**config.mk**
```make
export PLATFORM = ihp-sg13g2
export DESIGN_NAME = bram_arbiter_flat
export DESIGN_NICKNAME = d
export VERILOG_FILES = /design/src/rtl/bram_arbiter_if.sv /design/src/rtl/bram_arbiter.sv /design/src/flat_wrapper.sv
export SDC_FILE = /design/constraint.sdc
export NUM_CORES = 1
export LEC_CHECK = 0
export BUFFER_PORTS_ARGS = -buffer_cell sg13g2_buf_2
export CAP_MARGIN = 20
export CORE_MARGIN = 20
export CORE_UTILIZATION = 58
export CTS_BUF_LIST = sg13g2_buf_16
export CTS_CLUSTER_SIZE = 8
export DETAILED_ROUTE_END_ITERATION = 16
export PLACE_DENSITY = 0.92
export RECOVER_POWER = 100
export SYNTH_ARGS = -nofsm -noshare
export SYNTH_HDL_FRONTEND = slang
export SYNTH_SLANG_ARGS = --single-unit
export TNS_END_PERCENT = 100
```
**constraint.sdc**
```tcl
create_clock -name i_clk -period 2.6 [get_ports i_clk]
set_input_delay 0.26 -clock i_clk [delete_from_list [all_inputs] [get_ports i_clk]]
set_output_delay 0.26 -clock i_clk [all_outputs]
set_load 0.01 [all_outputs]
```
**src/rtl/bram_arbiter_if.sv**
```systemverilog
// Requester-side bundle for one port of the shared BRAM arbiter.
//
// Handshake: a request transfers on a rising edge where req_valid and
// req_ready are both high. req_ready may depend combinationally on
// req_valid. While req_valid is high without req_ready, the requester
// holds req_we/req_addr/req_wdata stable. rsp_valid is a one-cycle strobe
// that cannot be back-pressured. rsp_rdata is meaningful only while
// rsp_valid is high and otherwise holds its last value.
interface bram_arbiter_if #(
   parameter int ADDR_W = 13,
   parameter int DATA_W = 32
);
   logic              req_valid;
   logic              req_ready;
   logic              req_we;
   logic [ADDR_W-1:0] req_addr;
   logic [DATA_W-1:0] req_wdata;
   logic              rsp_valid;
   logic [DATA_W-1:0] rsp_rdata;

   modport master (
      output req_valid, req_we, req_addr, req_wdata,
      input  req_ready, rsp_valid, rsp_rdata
   );

   modport slave (
      input  req_valid, req_we, req_addr, req_wdata,
      output req_ready, rsp_valid, rsp_rdata
   );
endinterface

```
**src/rtl/bram_arbiter.sv**
```systemverilog
// Two-requester round-robin arbiter in front of one single-port BRAM
// (1-cycle read latency, read-first). Every accepted request produces a
// response LATENCY cycles after its accept edge on the requesting port.
// Optionally zero-fills the whole BRAM after reset before serving requests.
// LATENCY must lie in 2..32.
module bram_arbiter #(
   parameter int ADDR_W         = 13,
   parameter int DATA_W         = 32,
   parameter int LATENCY        = 10,
   parameter bit CLEAR_ON_RESET = 1'b1
) (
   input  logic              i_clk,
   input  logic              i_rst,
   bram_arbiter_if.slave     m0,
   bram_arbiter_if.slave     m1,
   output logic              o_bram_en,
   output logic              o_bram_we,
   output logic [ADDR_W-1:0] o_bram_a,
   output logic [DATA_W-1:0] o_bram_di,
   input  logic [DATA_W-1:0] i_bram_do,
   output logic              o_init_done,
   output logic              o_dbg_state
);

   typedef enum logic {
      ST_CLEAR = 1'b0,
      ST_RUN   = 1'b1
   } state_t;

   state_t            r_state;
   state_t            w_state_nxt;
   logic              w_clearing;
   logic [ADDR_W-1:0] r_clr_addr;

   logic              r_rr;        // 0: M0 wins a tie, 1: M1 wins a tie
   logic              w_run;
   logic              w_both;
   logic              w_gnt0;
   logic              w_gnt1;
   logic              w_acc;

   // Tag line: bit i is the tag of the access accepted i+1 edges ago.
   logic [LATENCY-1:0] r_tag_v;
   logic [LATENCY-1:0] r_tag_p;    // 1 = response belongs to M1
   logic [DATA_W-1:0]  w_rsp_data; // read data aligned with r_tag[LATENCY-1]

   logic              r_rsp_v0;
   logic              r_rsp_v1;
   logic [DATA_W-1:0] r_rsp_d0;
   logic [DATA_W-1:0] r_rsp_d1;

   // State register: reset lands in CLEAR only when the fill is enabled.
   always_ff @(posedge i_clk) begin
      if (i_rst) begin
         r_state <= CLEAR_ON_RESET ? ST_CLEAR : ST_RUN;
      end else begin
         r_state <= w_state_nxt;
      end
   end

   // Next state: leave CLEAR on the edge that issues the last fill word.
   always_comb begin
      w_state_nxt = r_state;
      w_clearing  = 1'b0;
      if (r_state == ST_CLEAR) begin
         w_clearing = 1'b1;
         if (r_clr_addr == '1) begin
            w_state_nxt = ST_RUN;
         end
      end
   end

   // Fill address walks 0..DEPTH-1, one word per cycle while clearing.
   always_ff @(posedge i_clk) begin
      if (i_rst) begin
         r_clr_addr <= '0;
      end else if (w_clearing) begin
         r_clr_addr <= r_clr_addr + 1'b1;
      end
   end

   assign o_init_done = (r_state == ST_RUN);
   assign o_dbg_state = r_state;

   // Grants are combinational; nobody is served while clearing or in reset.
   assign w_run  = (r_state == ST_RUN) && !i_rst;
   assign w_both = m0.req_valid && m1.req_valid;
   assign w_gnt0 = w_run && m0.req_valid && (!m1.req_valid || !r_rr);
   assign w_gnt1 = w_run && m1.req_valid && (!m0.req_valid ||  r_rr);
   assign w_acc  = w_gnt0 || w_gnt1;

   assign m0.req_ready = w_gnt0;
   assign m1.req_ready = w_gnt1;

   // Round-robin pointer moves to the loser only after a contested accept.
   always_ff @(posedge i_clk) begin
      if (i_rst) begin
         r_rr <= 1'b0;
      end else if (w_run && w_both) begin
         r_rr <= ~r_rr;
      end
   end

   // BRAM command register: fill write, winner's access, or idle.
   always_ff @(posedge i_clk) begin
      if (i_rst) begin
         o_bram_en <= 1'b0;
         o_bram_we <= 1'b0;
         o_bram_a  <= '0;
         o_bram_di <= '0;
      end else if (w_clearing) begin
         o_bram_en <= 1'b1;
         o_bram_we <= 1'b1;
         o_bram_a  <= r_clr_addr;
         o_bram_di <= '0;
      end else if (w_gnt0) begin
         o_bram_en <= 1'b1;
         o_bram_we <= m0.req_we;
         o_bram_a  <= m0.req_addr;
         o_bram_di <= m0.req_wdata;
      end else if (w_gnt1) begin
         o_bram_en <= 1'b1;
         o_bram_we <= m1.req_we;
         o_bram_a  <= m1.req_addr;
         o_bram_di <= m1.req_wdata;
      end else begin
         o_bram_en <= 1'b0;
         o_bram_we <= 1'b0;
      end
   end

   // Tag shift line; reset drops every access still in flight.
   always_ff @(posedge i_clk) begin
      if (i_rst) begin
         r_tag_v <= '0;
         r_tag_p <= '0;
      end else begin
         r_tag_v <= {r_tag_v[LATENCY-2:0], w_acc};
         r_tag_p <= {r_tag_p[LATENCY-2:0], w_gnt1};
      end
   end

   // Read data is captured two edges after accept and delayed to match the tag.
   generate
      if (LATENCY == 2) begin : g_dpipe_none
         assign w_rsp_data = i_bram_do;
      end else begin : g_dpipe
         logic [DATA_W-1:0] r_dpipe [LATENCY-2];

         // Data delay line; stage 0 samples BRAM Do.
         always_ff @(posedge i_clk) begin
            r_dpipe[0] <= i_bram_do;
            for (int i = 1; i < LATENCY - 2; i++) begin
               r_dpipe[i] <= r_dpipe[i-1];
            end
         end

         assign w_rsp_data = r_dpipe[LATENCY-3];
      end
   endgenerate

   // Response registers: strobe the tagged port, hold data between strobes.
   always_ff @(posedge i_clk) begin
      if (i_rst) begin
         r_rsp_v0 <= 1'b0;
         r_rsp_v1 <= 1'b0;
         r_rsp_d0 <= '0;
         r_rsp_d1 <= '0;
      end else begin
         r_rsp_v0 <= r_tag_v[LATENCY-1] && !r_tag_p[LATENCY-1];
         r_rsp_v1 <= r_tag_v[LATENCY-1] &&  r_tag_p[LATENCY-1];
         if (r_tag_v[LATENCY-1] && !r_tag_p[LATENCY-1]) begin
            r_rsp_d0 <= w_rsp_data;
         end
         if (r_tag_v[LATENCY-1] && r_tag_p[LATENCY-1]) begin
            r_rsp_d1 <= w_rsp_data;
         end
      end
   end

   assign m0.rsp_valid = r_rsp_v0;
   assign m0.rsp_rdata = r_rsp_d0;
   assign m1.rsp_valid = r_rsp_v1;
   assign m1.rsp_rdata = r_rsp_d1;

endmodule

```
**src/flat_wrapper.sv**
```systemverilog
// flat-port wrapper written by rule: the top's interface ports become plain ports
module bram_arbiter_flat 
#(
   parameter int ADDR_W         = 13,
   parameter int DATA_W         = 32,
   parameter int LATENCY        = 10,
   parameter bit CLEAR_ON_RESET = 1'b1
)
  (i_clk, i_rst, o_bram_en, o_bram_we, o_bram_a, o_bram_di, i_bram_do, o_init_done, o_dbg_state, m0_req_valid, m0_req_we, m0_req_addr, m0_req_wdata, m0_req_ready, m0_rsp_valid, m0_rsp_rdata, m1_req_valid, m1_req_we, m1_req_addr, m1_req_wdata, m1_req_ready, m1_rsp_valid, m1_rsp_rdata);
  bram_arbiter_if #(.ADDR_W(ADDR_W), .DATA_W(DATA_W)) m0_i ();
  bram_arbiter_if #(.ADDR_W(ADDR_W), .DATA_W(DATA_W)) m1_i ();
  input  logic i_clk;
  input  logic i_rst;
  output logic o_bram_en;
  output logic o_bram_we;
  output logic [ADDR_W-1:0] o_bram_a;
  output logic [DATA_W-1:0] o_bram_di;
  input  logic [DATA_W-1:0] i_bram_do;
  output logic o_init_done;
  output logic o_dbg_state;
  input wire logic [$bits(m0_i.req_valid)-1:0] m0_req_valid;
  input wire logic [$bits(m0_i.req_we)-1:0] m0_req_we;
  input wire logic [$bits(m0_i.req_addr)-1:0] m0_req_addr;
  input wire logic [$bits(m0_i.req_wdata)-1:0] m0_req_wdata;
  output wire logic [$bits(m0_i.req_ready)-1:0] m0_req_ready;
  output wire logic [$bits(m0_i.rsp_valid)-1:0] m0_rsp_valid;
  output wire logic [$bits(m0_i.rsp_rdata)-1:0] m0_rsp_rdata;
  input wire logic [$bits(m1_i.req_valid)-1:0] m1_req_valid;
  input wire logic [$bits(m1_i.req_we)-1:0] m1_req_we;
  input wire logic [$bits(m1_i.req_addr)-1:0] m1_req_addr;
  input wire logic [$bits(m1_i.req_wdata)-1:0] m1_req_wdata;
  output wire logic [$bits(m1_i.req_ready)-1:0] m1_req_ready;
  output wire logic [$bits(m1_i.rsp_valid)-1:0] m1_rsp_valid;
  output wire logic [$bits(m1_i.rsp_rdata)-1:0] m1_rsp_rdata;
  assign m0_i.req_valid = m0_req_valid;
  assign m0_i.req_we = m0_req_we;
  assign m0_i.req_addr = m0_req_addr;
  assign m0_i.req_wdata = m0_req_wdata;
  assign m0_req_ready = m0_i.req_ready;
  assign m0_rsp_valid = m0_i.rsp_valid;
  assign m0_rsp_rdata = m0_i.rsp_rdata;
  assign m1_i.req_valid = m1_req_valid;
  assign m1_i.req_we = m1_req_we;
  assign m1_i.req_addr = m1_req_addr;
  assign m1_i.req_wdata = m1_req_wdata;
  assign m1_req_ready = m1_i.req_ready;
  assign m1_rsp_valid = m1_i.rsp_valid;
  assign m1_rsp_rdata = m1_i.rsp_rdata;
  bram_arbiter #(.ADDR_W(ADDR_W), .DATA_W(DATA_W), .LATENCY(LATENCY), .CLEAR_ON_RESET(CLEAR_ON_RESET)) u_core (.i_clk(i_clk), .i_rst(i_rst), .m0(m0_i), .m1(m1_i), .o_bram_en(o_bram_en), .o_bram_we(o_bram_we), .o_bram_a(o_bram_a), .o_bram_di(o_bram_di), .i_bram_do(i_bram_do), .o_init_done(o_init_done), .o_dbg_state(o_dbg_state));
endmodule
```
==> metrics.txt, run 1 <==
Critical Path Start Type flip-flop; most instantiated cells after synthesis dfrbpq_1, nand2_1, a21oi_1; Multi-input gate area 4416 um2; vias per cell between 5 and 6; final hold vios 0; starting DRC count in detailed routing between 500 and 600; sequential share of power between 60 and 70%; Metal3 wire len around 17,000 um; Seq. cell area roughly 20,000 um2; Top Metal Used Metal5; core area between 40,000 and 50,000 um2; Final HPWL DP roughly 31,000 um; most numerous cell in the Yosys netlist dfrbpq_1; Root Buffer Master buf_16; Nets around 1,800; Buf/Inv on CP 3; synth-to-layout area growth 31.08%; #FFs+latches synth 404; CTS clock-pin slew for the worst setup and hold paths around 0.03 ns; Inserted Clock Buffers 60; Die X 247.3 um; largest area contributor in the synthesized netlist dfrbpq_1; unrepaired setup endpoints after global routing false; filler instances ~1,500; Final Setup Violations 0; worst path cell trace nor2b_1 > buf_1 > buf_1 > buf_1 > o21ai_1 > a21oi_1; synth top area cells dfrbpq_1, a21oi_1, nand2_1; Clock Latency Late Sink between 0.2 and 0.3 ns; first-pass GRT wire length around 65,000 um; Worst Path Max Fanout 8; Mapped Area roughly 25,000 um2; Final Hold Slack 0.07657 ns; Finished Layout Cells about 1,700; worst min path class in -> reg; Combinational Power Share 1.7%; max-cap violation count 0; initial core utilization between 50% and 60%; internal power consumption roughly 12 mW; DR DRC count 0; Slew Viols, Final 0; pwr/cell area between 400 and 500 nW/um2; Overall Global Routing Usage under 10%; I/O Buffers around 240; wire length on Metal2 24,460 um; Main synth FF type dfrbpq_1; Metal4 wire length ~1400 um; kind of cell adding the most delay to the critical path buffers and inverters; maximum clock path buffer count 3; IO Count 245; worst setup path class reg -> reg; measured slew at the worst slew-check pin approximately 0.39 ns; row cnt 54; share of cells above drive strength 1 a little under an eighth; Leak 853.1 nW; wire length per cell ~26 um; H-tree depth 3; placed cells ~1,600; chip height about 250 um; GRT overflow 0; pre-CTS WS 1.058 ns; vias around 8,800; post_cts resized 0; die footprint between 60,000 and 70,000 um2; status completed; post-synth cell types 30; Post-Syn Area per Cell roughly 26 um2; Post-Synthesis Cells 967; setup bufs post-CTS 0; worst setup margin around 1.1 ns; CP most frequent cell buf_1; initial antenna violation count 0; Setup TNS 0 ns; Ys Warns 1; worst ir drop on vdd between 3 and 4 mV; TritonRoute pass-1 iters 5; clock power share between 30% and 40%; Worst path slowest cell nor2b_1; max-fanout violation count 0; Final period util roughly three fifths; CTS tree built; Data arrival, critical path 1.67 ns; FMAX 654.9 MHz; net switching power approximately 1.9 mW; maximum number of pins on one net before global-route repair 9; Final Critical Period between 1.5 and 2 ns; post-synthesis sequential area ratio 79.39%; number of global-route vias before repair ~9,000; well tap count 0; final WL around 43,000 um; Crit. End Element flip-flop; CP peak stage delay between 0.3 and 0.4 ns; Net Sw Frac between 10% and 20%; DRT antenna net count 0; clock skew about 0.0089 ns; n_diodes 0; Hold Buf Count CTS 0; placer congestion estimate roughly 0.63; Req. time, crit path between 2 and 3 ns; Sinks on Clock Net approximately 400; headroom to the max-slew limit ~85%; share of the synthesized area in the top cell type 79.39%
final timing paths:
path / from / endpoint / slack (ns) / depth (start not counted)
max reg2reg: u_core.o_dbg_state / u_core.o_bram_di[10] / 1.07 / 6
min reg2reg: u_core.g_dpipe.r_dpipe[1][61] / u_core.g_dpipe.r_dpipe[1][93] / 0.18 / 0
max: u_core.o_dbg_state / u_core.o_bram_di[10] / 1.07 / 6
min: i_bram_do[13] / u_core.g_dpipe.r_dpipe[0][13] / 0.08 / 1
layout by cell type, fill, tap and decap left out, types with 2 or more instances in the layout:
cell,instances
nor3_1,2
or3_1,2
buf_16,65
tiehi,404
buf_1,193
inv_1,8
dfrbpq_1,404
nor4_1,2
nand2_1,143
nand2b_1,4
a21o_1,41
a21oi_1,115
xnor2_1,3
nand4_1,3
o21ai_1,85
nor2_1,23
and2_1,10
nand3_1,8
nor2b_1,23
a221oi_1,8
or2_1,9
xor2_1,5
buf_2,125
worst register-to-register path, stage by stage, from the launching register on:
cell and delay (ns):
dfrbpq_1 0.24, nor2b_1 0.34, buf_1 0.24, buf_1 0.20, buf_1 0.21, o21ai_1 0.09, a21oi_1 0.09
layer usage:
| metal | vias to the layer above | GRT usage (%) |
|---|---|---|
| Metal1 | 4602 | - |
| Metal2 | 3926 | 24.77 |
| Metal3 | 257 | 13.08 |
| Metal4 | 4 | 0.2633 |
| Metal5 | - | 0 |
registers in the layout (all words and copies together) (netlist names), 10 cells and up:
register / count
u_core.g_dpipe.r_dpipe: 256
u_core.m0.rsp_rdata: 32
u_core.m1.rsp_rdata: 32
u_core.o_bram_a: 13
u_core.o_bram_di: 32
u_core.r_clr_addr: 13
u_core.r_tag_p: 10
u_core.r_tag_v: 10
logic make-up after synthesis:
kind of cell | synth area share [%]
buf+inv | 2.751
compound gates | 9.833
other cells | 0.02911
simple gates | 7.460
mux | 0.07278
flops | 79.39
xor+xnor | 0.4658
power groups by stage:
stage	clock, mW	combinational (mW)	sequential [mW]
2_1_floorplan	0	0.138	8.56
3_3_place_gp	0	0.214	8.57
3_5_place_dp	0	0.222	8.58
4_1_cts	5.41	0.225	8.53
5_1_grt	5.60	0.277	8.53
6_report	5.36	0.247	8.52
area by class of cell:
class                           instances  area share [%]
Sequential cell                       404           60.57
Multi-Input combinational cell        490           13.51
Clock buffer                           65           9.023
Tie cell                              404           8.973
Timing Repair Buffer                  318           7.757
Inverter                                8          0.1333
Clock inverter                          1         0.03331
stage by stage:
stage | utilization, % | power, mW | area (um2)
6_report | 77.38 | 14.14 | 32680
5_1_grt | 77.38 | 14.42 | 32680
4_1_cts | 77.97 | 14.16 | 32920
3_5_place_dp | 70.96 | 8.802 | 29960
3_3_place_gp | 70.96 | 8.787 | 29960
2_1_floorplan | - | 8.703 | 27850
Note: power is estimated with default switching activity, not from simulation.
==> run 2: changes to the inputs <==
--- a/config.mk
+++ b/config.mk
@@ -5,14 +5,15 @@
 export SDC_FILE = /design/constraint.sdc
 export NUM_CORES = 1
 export LEC_CHECK = 0
+export ABC_AREA = 1
 export BUFFER_PORTS_ARGS = -buffer_cell sg13g2_buf_2
 export CAP_MARGIN = 20
 export CORE_MARGIN = 20
-export CORE_UTILIZATION = 58
+export CORE_UTILIZATION = 54
 export CTS_BUF_LIST = sg13g2_buf_16
 export CTS_CLUSTER_SIZE = 8
 export DETAILED_ROUTE_END_ITERATION = 16
-export PLACE_DENSITY = 0.92
+export PLACE_DENSITY = 0.87
 export RECOVER_POWER = 100
 export SYNTH_ARGS = -nofsm -noshare
 export SYNTH_HDL_FRONTEND = slang
==> constraint.sdc (replaced) <==
create_clock -name i_clk -period 1.6 [get_ports i_clk]
set_input_delay 0.16 -clock i_clk [delete_from_list [all_inputs] [get_ports i_clk]]
set_output_delay 0.16 -clock i_clk [all_outputs]
set_load 0.01 [all_outputs]
==> run 2 against run 1 <==
Effect of this change:
- fmax increased by 8.6%
- global-route usage decreased by 1.7 points
- sequential share of layout area fell by 0.16 points
- via count fell by 5.2%
- critical endpoint is now u_core.o_bram_di[2]
- largest power group unchanged
- highest routed layer unchanged
==> metrics.txt, run 2 <==
share of the synthesized area in the top cell type 81.39% (was 79.39%); share of cells above drive strength 1 11.58% (was 11.42%); Worst Path Max Fanout 8 (unchanged); #FFs+latches synth 404 (unchanged); first-pass GRT wire length 57,610 um (was 65,300 um); Leak 947.7 nW (was 853.1 nW); starting DRC count in detailed routing 451 (was 564); Critical Path Start Type flip-flop (unchanged); Req. time, crit path 1.74 ns (was 2.74 ns); DRT antenna net count 0 (unchanged); max-fanout violation count 0 (unchanged); max-cap violation count 0 (unchanged); vias 8,328 (was 8,789); Clock Latency Late Sink 0.27 ns (about the same); placer congestion estimate 0.5641 (was 0.6308); row cnt 55 (was 54); R2R setup slack 0.19 ns (was 1.07 ns); Final period util 87.90% (was 58.73%); kind of cell adding the most delay to the critical path buffers and inverters (unchanged); most instantiated cells after synthesis dfrbpq_1, o21ai_1, a21oi_1 (was dfrbpq_1, nand2_1, a21oi_1); Slew Viols, Final 0 (unchanged); Post-Synthesis Cells 919 (was 967); FMAX 711.0 MHz (was 654.9 MHz); R2R Path Start u_core.o_dbg_state (unchanged); chip height 252.2 um (was 247.3 um); H-tree depth 3 (unchanged); Final Setup Violations 0 (unchanged); Buf/Inv on CP 4 (was 3); clock skew 0.004620 ns (was 0.008928 ns); final hold vios 0 (unchanged); DR DRC count 0 (unchanged); GRT overflow 0 (unchanged); well tap count 0 (unchanged); CTS tree built (unchanged); wire length on Metal2 21,710 um (was 24,460 um); worst path cell trace nand2_2 > inv_1 > nand3_1 > buf_4 > buf_1 > buf_1 > o21ai_1 > a21oi_1 (was nor2b_1 > buf_1 > buf_1 > buf_1 > o21ai_1 > a21oi_1); Largest Register u_core.g_dpipe.r_dpipe (unchanged); wire length per cell 21.96 um (was 25.65 um); CP peak stage delay 0.25 ns (was 0.34 ns); headroom to the max-slew limit 81.91% (was 84.57%); maximum number of pins on one net before global-route repair 9 (unchanged); unrepaired setup endpoints after global routing false (unchanged); I/O Buffers 244 (unchanged); die footprint 63,610 um2 (was 61,170 um2); Final HPWL DP 28,040 um (was 31,020 um); Die X 252.2 um (was 247.3 um); Mapped Area 24,320 um2 (was 24,930 um2); hold depth 2 (was 1); Root Buffer Master buf_16 (unchanged); vias per cell 4.922 (was 5.201); initial core utilization 55.26% (was 59.04%); Post-Syn Area per Cell 26.46 um2 (was 25.78 um2); synth-to-layout area growth 34.73% (was 31.08%); synth top area cells dfrbpq_1, o21ai_1, a21oi_1 (was dfrbpq_1, a21oi_1, nand2_1); final WL 37,160 um (was 43,350 um); FF-to-FF End u_core.o_bram_di[2] (was u_core.o_bram_di[10]); Nets 1,816 (was 1,814); initial antenna violation count 0 (unchanged); Metal3 wire len 13,780 um (was 17,440 um); post-synth cell types 24 (was 30); pwr/cell area 697.6 nW/um2 (was 432.6 nW/um2); worst min path class in -> reg (unchanged); IO Count 245 (unchanged); CTS clock-pin slew for the worst setup and hold paths 0.02 ns (was 0.03 ns); min-delay src i_rst (was i_bram_do[13]); Data arrival, critical path 1.55 ns (was 1.67 ns); Inserted Clock Buffers 60 (unchanged); post-synthesis sequential area ratio 81.39% (was 79.39%); most numerous cell in the Yosys netlist dfrbpq_1 (unchanged); largest area contributor in the synthesized netlist dfrbpq_1 (unchanged); Setup TNS 0 ns (unchanged); cell count of the worst reg-to-reg path 8 (was 6); Ys Warns 1 (unchanged); filler instances 1,765 (was 1,516); CP most frequent cell buf_1 (unchanged); worst setup path class reg -> reg (unchanged); TritonRoute pass-1 iters 4 (was 5); Crit. End Element flip-flop (unchanged); Final Critical Period 1.406 ns (was 1.527 ns); commonest non-fill, non-tap cells in the layout dfrbpq_1, tiehi, buf_1, o21ai_1, buf_2 (was dfrbpq_1, tiehi, buf_1, nand2_1, buf_2); measured slew at the worst slew-check pin 0.4536 ns (was 0.3869 ns); max reg flops 256 (unchanged); maximum clock path buffer count 3 (unchanged); Worst path slowest cell dfrbpq_1 (was nor2b_1); Layout Utilization 74.45% (was 77.38%); Main synth FF type dfrbpq_1 (unchanged); status completed (unchanged); number of global-route vias before repair 8,677 (was 9,025); Min-Delay Endpoint u_core.o_bram_a[6] (was u_core.g_dpipe.r_dpipe[0][13]); worst ir drop on vdd 12.59 mV (was 3.819 mV); Overall Global Routing Usage 7.518% (was 9.194%); Sinks on Clock Net 404 (unchanged); core area 44,010 um2 (was 42,230 um2); Metal4 wire length 1655 um (was 1429 um); n_diodes 0 (unchanged)
==> run 2: cell count changes after synthesis, sizes merged, moves of 10 or more <==
cell	previous run	this run
nand2	143	21
o21ai	85	142
nand2b	4	48
inv	8	50
a21o	41	0
buf	64	51
a22oi	0	11
nor2b	23	33
or2	10	0
==> run 2: cell families (layout without fill, tap and decap cells) <==
kind of cell / count (synthesis) / count (layout) / synth area share [%]
AOI/OAI and AO/OA: 267 / 267 / 10.04
other: 1 / 404 / 0.02984
and+or+nand+nor: 146 / 146 / 5.268
DFF: 404 / 404 / 81.39
buffers and inverters: 101 / 471 / 3.275
==> run 2: metal layers <==
metal	up-vias	track usage, %	part of all wire, %
Metal2	3580	20.57	58
Metal5	-	0	0.032
Metal4	6	0.6506	4.5
Metal1	4544	-	-
Metal3	198	10.10	37
==> run 2: worst register-to-register path, stage delays in order, from the launching register on <==
cell	delay, ns
dfrbpq_1	0.25
nand2_2	0.12
inv_1	0.16
nand3_1	0.12
buf_4	0.11
buf_1	0.14
buf_1	0.16
o21ai_1	0.14
a21oi_1	0.09
==> run 2: where the power goes <==
| part | switching [mW] | internal [mW] | total, mW |
|---|---|---|---|
| Sequential | 0.0394 | 13.8 | 13.8 |
| Clock | 2.74 | 5.90 | 8.64 |
| Combinational | 0.217 | 0.162 | 0.380 |
| Total | 3.00 | 19.9 | 22.9 |
==> run 2: how the worst max path moves through the flow <==
stage	start	cells past startpoint	to	slack, ns
2_1_floorplan	u_core.o_dbg_state	8	u_core.o_bram_di[10]	0.58
3_3_place_gp	i_rst	10	u_core.o_bram_a[9]	0.24
3_5_place_dp	i_rst	9	u_core.o_bram_di[2]	0.16
4_1_cts	u_core.o_dbg_state	7	u_core.o_bram_di[23]	0.17
5_1_grt	u_core.o_dbg_state	9	u_core.o_bram_di[2]	0.04
6_report	u_core.o_dbg_state	8	u_core.o_bram_di[2]	0.19
==> run 2: final cells by class <==
cell class	instances	area (um2)	share of cell area [%]
Multi-Input combinational cell	413	3705	11.31
Inverter	50	272.2	0.8307
Tie cell	404	2932	8.949
Clock inverter	1	10.89	0.03323
Clock buffer	65	2948	8.999
Timing Repair Buffer	355	3104	9.475
Sequential cell	404	19790	60.41
==> run 2: timing repair <==
action	4_1_cts	5_1_grt
endpoints found under the hold margin	32	0
hold buffers	32	0
endpoints found under the setup margin	0	1
gates resized for setup	0	0
setup buffers	0	1
==> run 2: through the flow <==
step	worst slack [ns]	instance area (um2)	hold WS, ns	total power, mW	instances
after floorplan	0.5761	27240	0.1836	14.09	1322
after global placement	0.2383	29540	0.1838	14.22	1593
after detailed placement	0.1609	29540	0.1842	14.24	1593
after CTS	0.1672	33030	0.03117	23.00	1691
after global routing	0.04335	32760	0.07574	23.42	1692
final	0.1935	32760	0.1085	22.85	1692
==> run 3: changes to the inputs <==
--- a/config.mk
+++ b/config.mk
@@ -8,12 +8,12 @@
 export ABC_AREA = 1
 export BUFFER_PORTS_ARGS = -buffer_cell sg13g2_buf_2
 export CAP_MARGIN = 20
-export CORE_MARGIN = 20
+export CORE_MARGIN = 30
 export CORE_UTILIZATION = 54
 export CTS_BUF_LIST = sg13g2_buf_16
 export CTS_CLUSTER_SIZE = 8
 export DETAILED_ROUTE_END_ITERATION = 16
-export PLACE_DENSITY = 0.87
+export PLACE_DENSITY = 0.91
 export RECOVER_POWER = 100
 export SYNTH_ARGS = -nofsm -noshare
 export SYNTH_HDL_FRONTEND = slang
==> run 3 against run 2 <==
Effect of this change:
- sequential power is essentially flat
- largest power group unchanged
- register-to-register slack barely moved
- count of clock-buffer cells in the layout unchanged
- clock power increased by 0.5%
- cell count increased by 0.30%
- design area rose by 0.21%
==> metrics.txt, run 3 (same netlist as run 2, synthesis figures left out) <==
H-tree depth 3 (unchanged); commonest non-fill, non-tap cells in the layout dfrbpq_1, tiehi, buf_1, o21ai_1, buf_2 (unchanged); CTS clock-pin slew for the worst setup and hold paths 0.03 ns (was 0.02 ns); Worst Path Max Fanout 8 (unchanged); Die X 272.2 um (was 252.2 um); wire length per cell 23.95 um (was 21.96 um); headroom to the max-slew limit 81.91% (about the same); I/O Buffers 244 (unchanged); maximum clock path buffer count 3 (unchanged); GRT overflow 0 (unchanged); Data arrival, critical path 1.57 ns (was 1.55 ns); Critical Path Start Type flip-flop (unchanged); Finished Layout Cells 1,697 (was 1,692); Setup TNS 0 ns (unchanged); clock skew 0.01062 ns (was 0.004620 ns); max-fanout violation count 0 (unchanged); Largest Register u_core.g_dpipe.r_dpipe (unchanged); sequential share of power 60.4% (was 60.5%); Final Setup Violations 0 (unchanged); internal power consumption 19.86 mW (about the same); chip height 272.2 um (was 252.2 um); pwr/cell area 697.3 nW/um2 (was 697.6 nW/um2); worst min path class in -> reg (unchanged); vias per cell 4.956 (was 4.922); Final Critical Period 1.417 ns (was 1.406 ns); initial antenna violation count 0 (unchanged); final hold vios 0 (unchanged); Net Sw Frac 13.26% (was 13.11%); filler instances 1,811 (was 1,765); worst setup path class reg -> reg (unchanged); placer congestion estimate 0.5491 (was 0.5641); Overall Global Routing Usage 7.053% (was 7.518%); Final period util 88.57% (was 87.90%); Inserted Clock Buffers 60 (unchanged); placed cells 1,598 (was 1,593); core area 44,810 um2 (was 44,010 um2); synth-to-layout area growth 35.01% (was 34.73%); Crit. End Element flip-flop (unchanged); number of global-route vias before repair 8,665 (was 8,677); clock power share 37.9% (was 37.8%); final WL 40,650 um (was 37,160 um); DRT antenna net count 0 (unchanged); Slew Viols, Final 0 (unchanged); worst ir drop on vdd 7.956 mV (was 12.59 mV); maximum number of pins on one net before global-route repair 9 (unchanged); vias 8,410 (was 8,328); starting DRC count in detailed routing 431 (was 451); first-pass GRT wire length 60,750 um (was 57,610 um); unrepaired setup endpoints after global routing false (unchanged); DR DRC count 0 (unchanged); Combinational Power Share 1.7% (about the same); FMAX 705.7 MHz (was 711.0 MHz); IO Count 245 (unchanged); Nets 1,821 (was 1,816); row cnt 56 (was 55); share of cells above drive strength 1 11.79% (was 11.58%); post_cts resized 0 (unchanged); Leak 1000 nW (was 947.7 nW); Req. time, crit path 1.75 ns (was 1.74 ns); TritonRoute pass-1 iters 5 (was 4); initial core utilization 54.27% (was 55.26%); max-cap violation count 0 (unchanged); max reg flops 256 (unchanged); Final HPWL DP 31,190 um (was 28,040 um); die footprint 74,100 um2 (was 63,610 um2); measured slew at the worst slew-check pin 0.4536 ns (about the same); Sinks on Clock Net 404 (unchanged); net switching power 3.036 mW (was 2.997 mW); well tap count 0 (unchanged); status completed (unchanged); n_diodes 0 (unchanged); Clock Latency Late Sink 0.28 ns (was 0.27 ns); Root Buffer Master buf_16 (unchanged); CTS tree built (unchanged)
[run 3: changes by cell type in the layout (fill, tap and decap cells not counted), sizes merged]
| cell | before | now |
|---|---|---|
| buf | 388 | 392 |
| dlygate4sd3 | 32 | 33 |
[run 3: path summary, 6_finish.rpt]
check / from / end / slack (ns) / depth (start not counted)
max: u_core.o_dbg_state / u_core.o_bram_a[10] / 0.18 / 6
min: m0_req_we / u_core.o_bram_we / 0.07 / 3
max reg2reg: u_core.o_dbg_state / u_core.o_bram_a[10] / 0.18 / 6
min reg2reg: u_core.g_dpipe.r_dpipe[1][90] / u_core.g_dpipe.r_dpipe[1][122] / 0.19 / 0
[run 3: metrics by stage]
step                      area [um2]  setup WS (ns)  util, %  hold WS [ns]  total power, mW
after global routing           32830        0.06655    73.27       0.03470            23.42
after global placement         29650         0.1941    66.17        0.1837            14.22
after floorplan                27240         0.5761        -        0.1836            14.09
final                          32830         0.1829    73.27       0.06684            22.89
after detailed placement       29650         0.1216    66.17        0.1842            14.24
after CTS                      33150         0.2065    73.98      0.007572            23.03
[run 3: cell type report]
type                    instances  area [um2]  share of cell area [%]
flip-flops and latches        404       19790                   60.28
clock buffers                  65        2948                   8.980
multi-input cells             413        3709                   11.30
inverters                      50       277.6                  0.8455
repair buffers                360        3163                   9.632
clock inverters                 1       10.89                 0.03316
tie cells                     404        2932                   8.931
[run 3: power by group through the flow]
stage / registers [mW] / logic, mW / clock network, mW
floorplan: 13.9 / 0.178 / 0
detailed placement: 13.9 / 0.309 / 0
global route: 13.8 / 0.431 / 9.15
CTS: 13.8 / 0.362 / 8.83
global placement: 13.9 / 0.299 / 0
finish: 13.8 / 0.384 / 8.68
[run 3: critical path, stage by stage, from the launching register on]
cell and delay [ns]:
dfrbpq_1 0.19, nand2_2 0.13, nor3_1 0.41, buf_1 0.26
nor2b_1 0.10, o21ai_1 0.15, o21ai_1 0.07
[run 3: metal layers]
metal	routed length [um]	part of all wire, %	global-route usage [%]	up-vias
Metal4	1730	4.3	0.4745	0
Metal3	15080	37	9.545	230
Metal5	0	0	0	-
Metal1	-	-	-	4550
Metal2	23840	59	19.29	3630
[run 3: repair_timing]
| action | 4_1_cts | 5_1_grt |
|---|---|---|
| hold endpoints to repair | 33 | 0 |
| hold buffers | 33 | 0 |
| setup buffers | 0 | 0 |
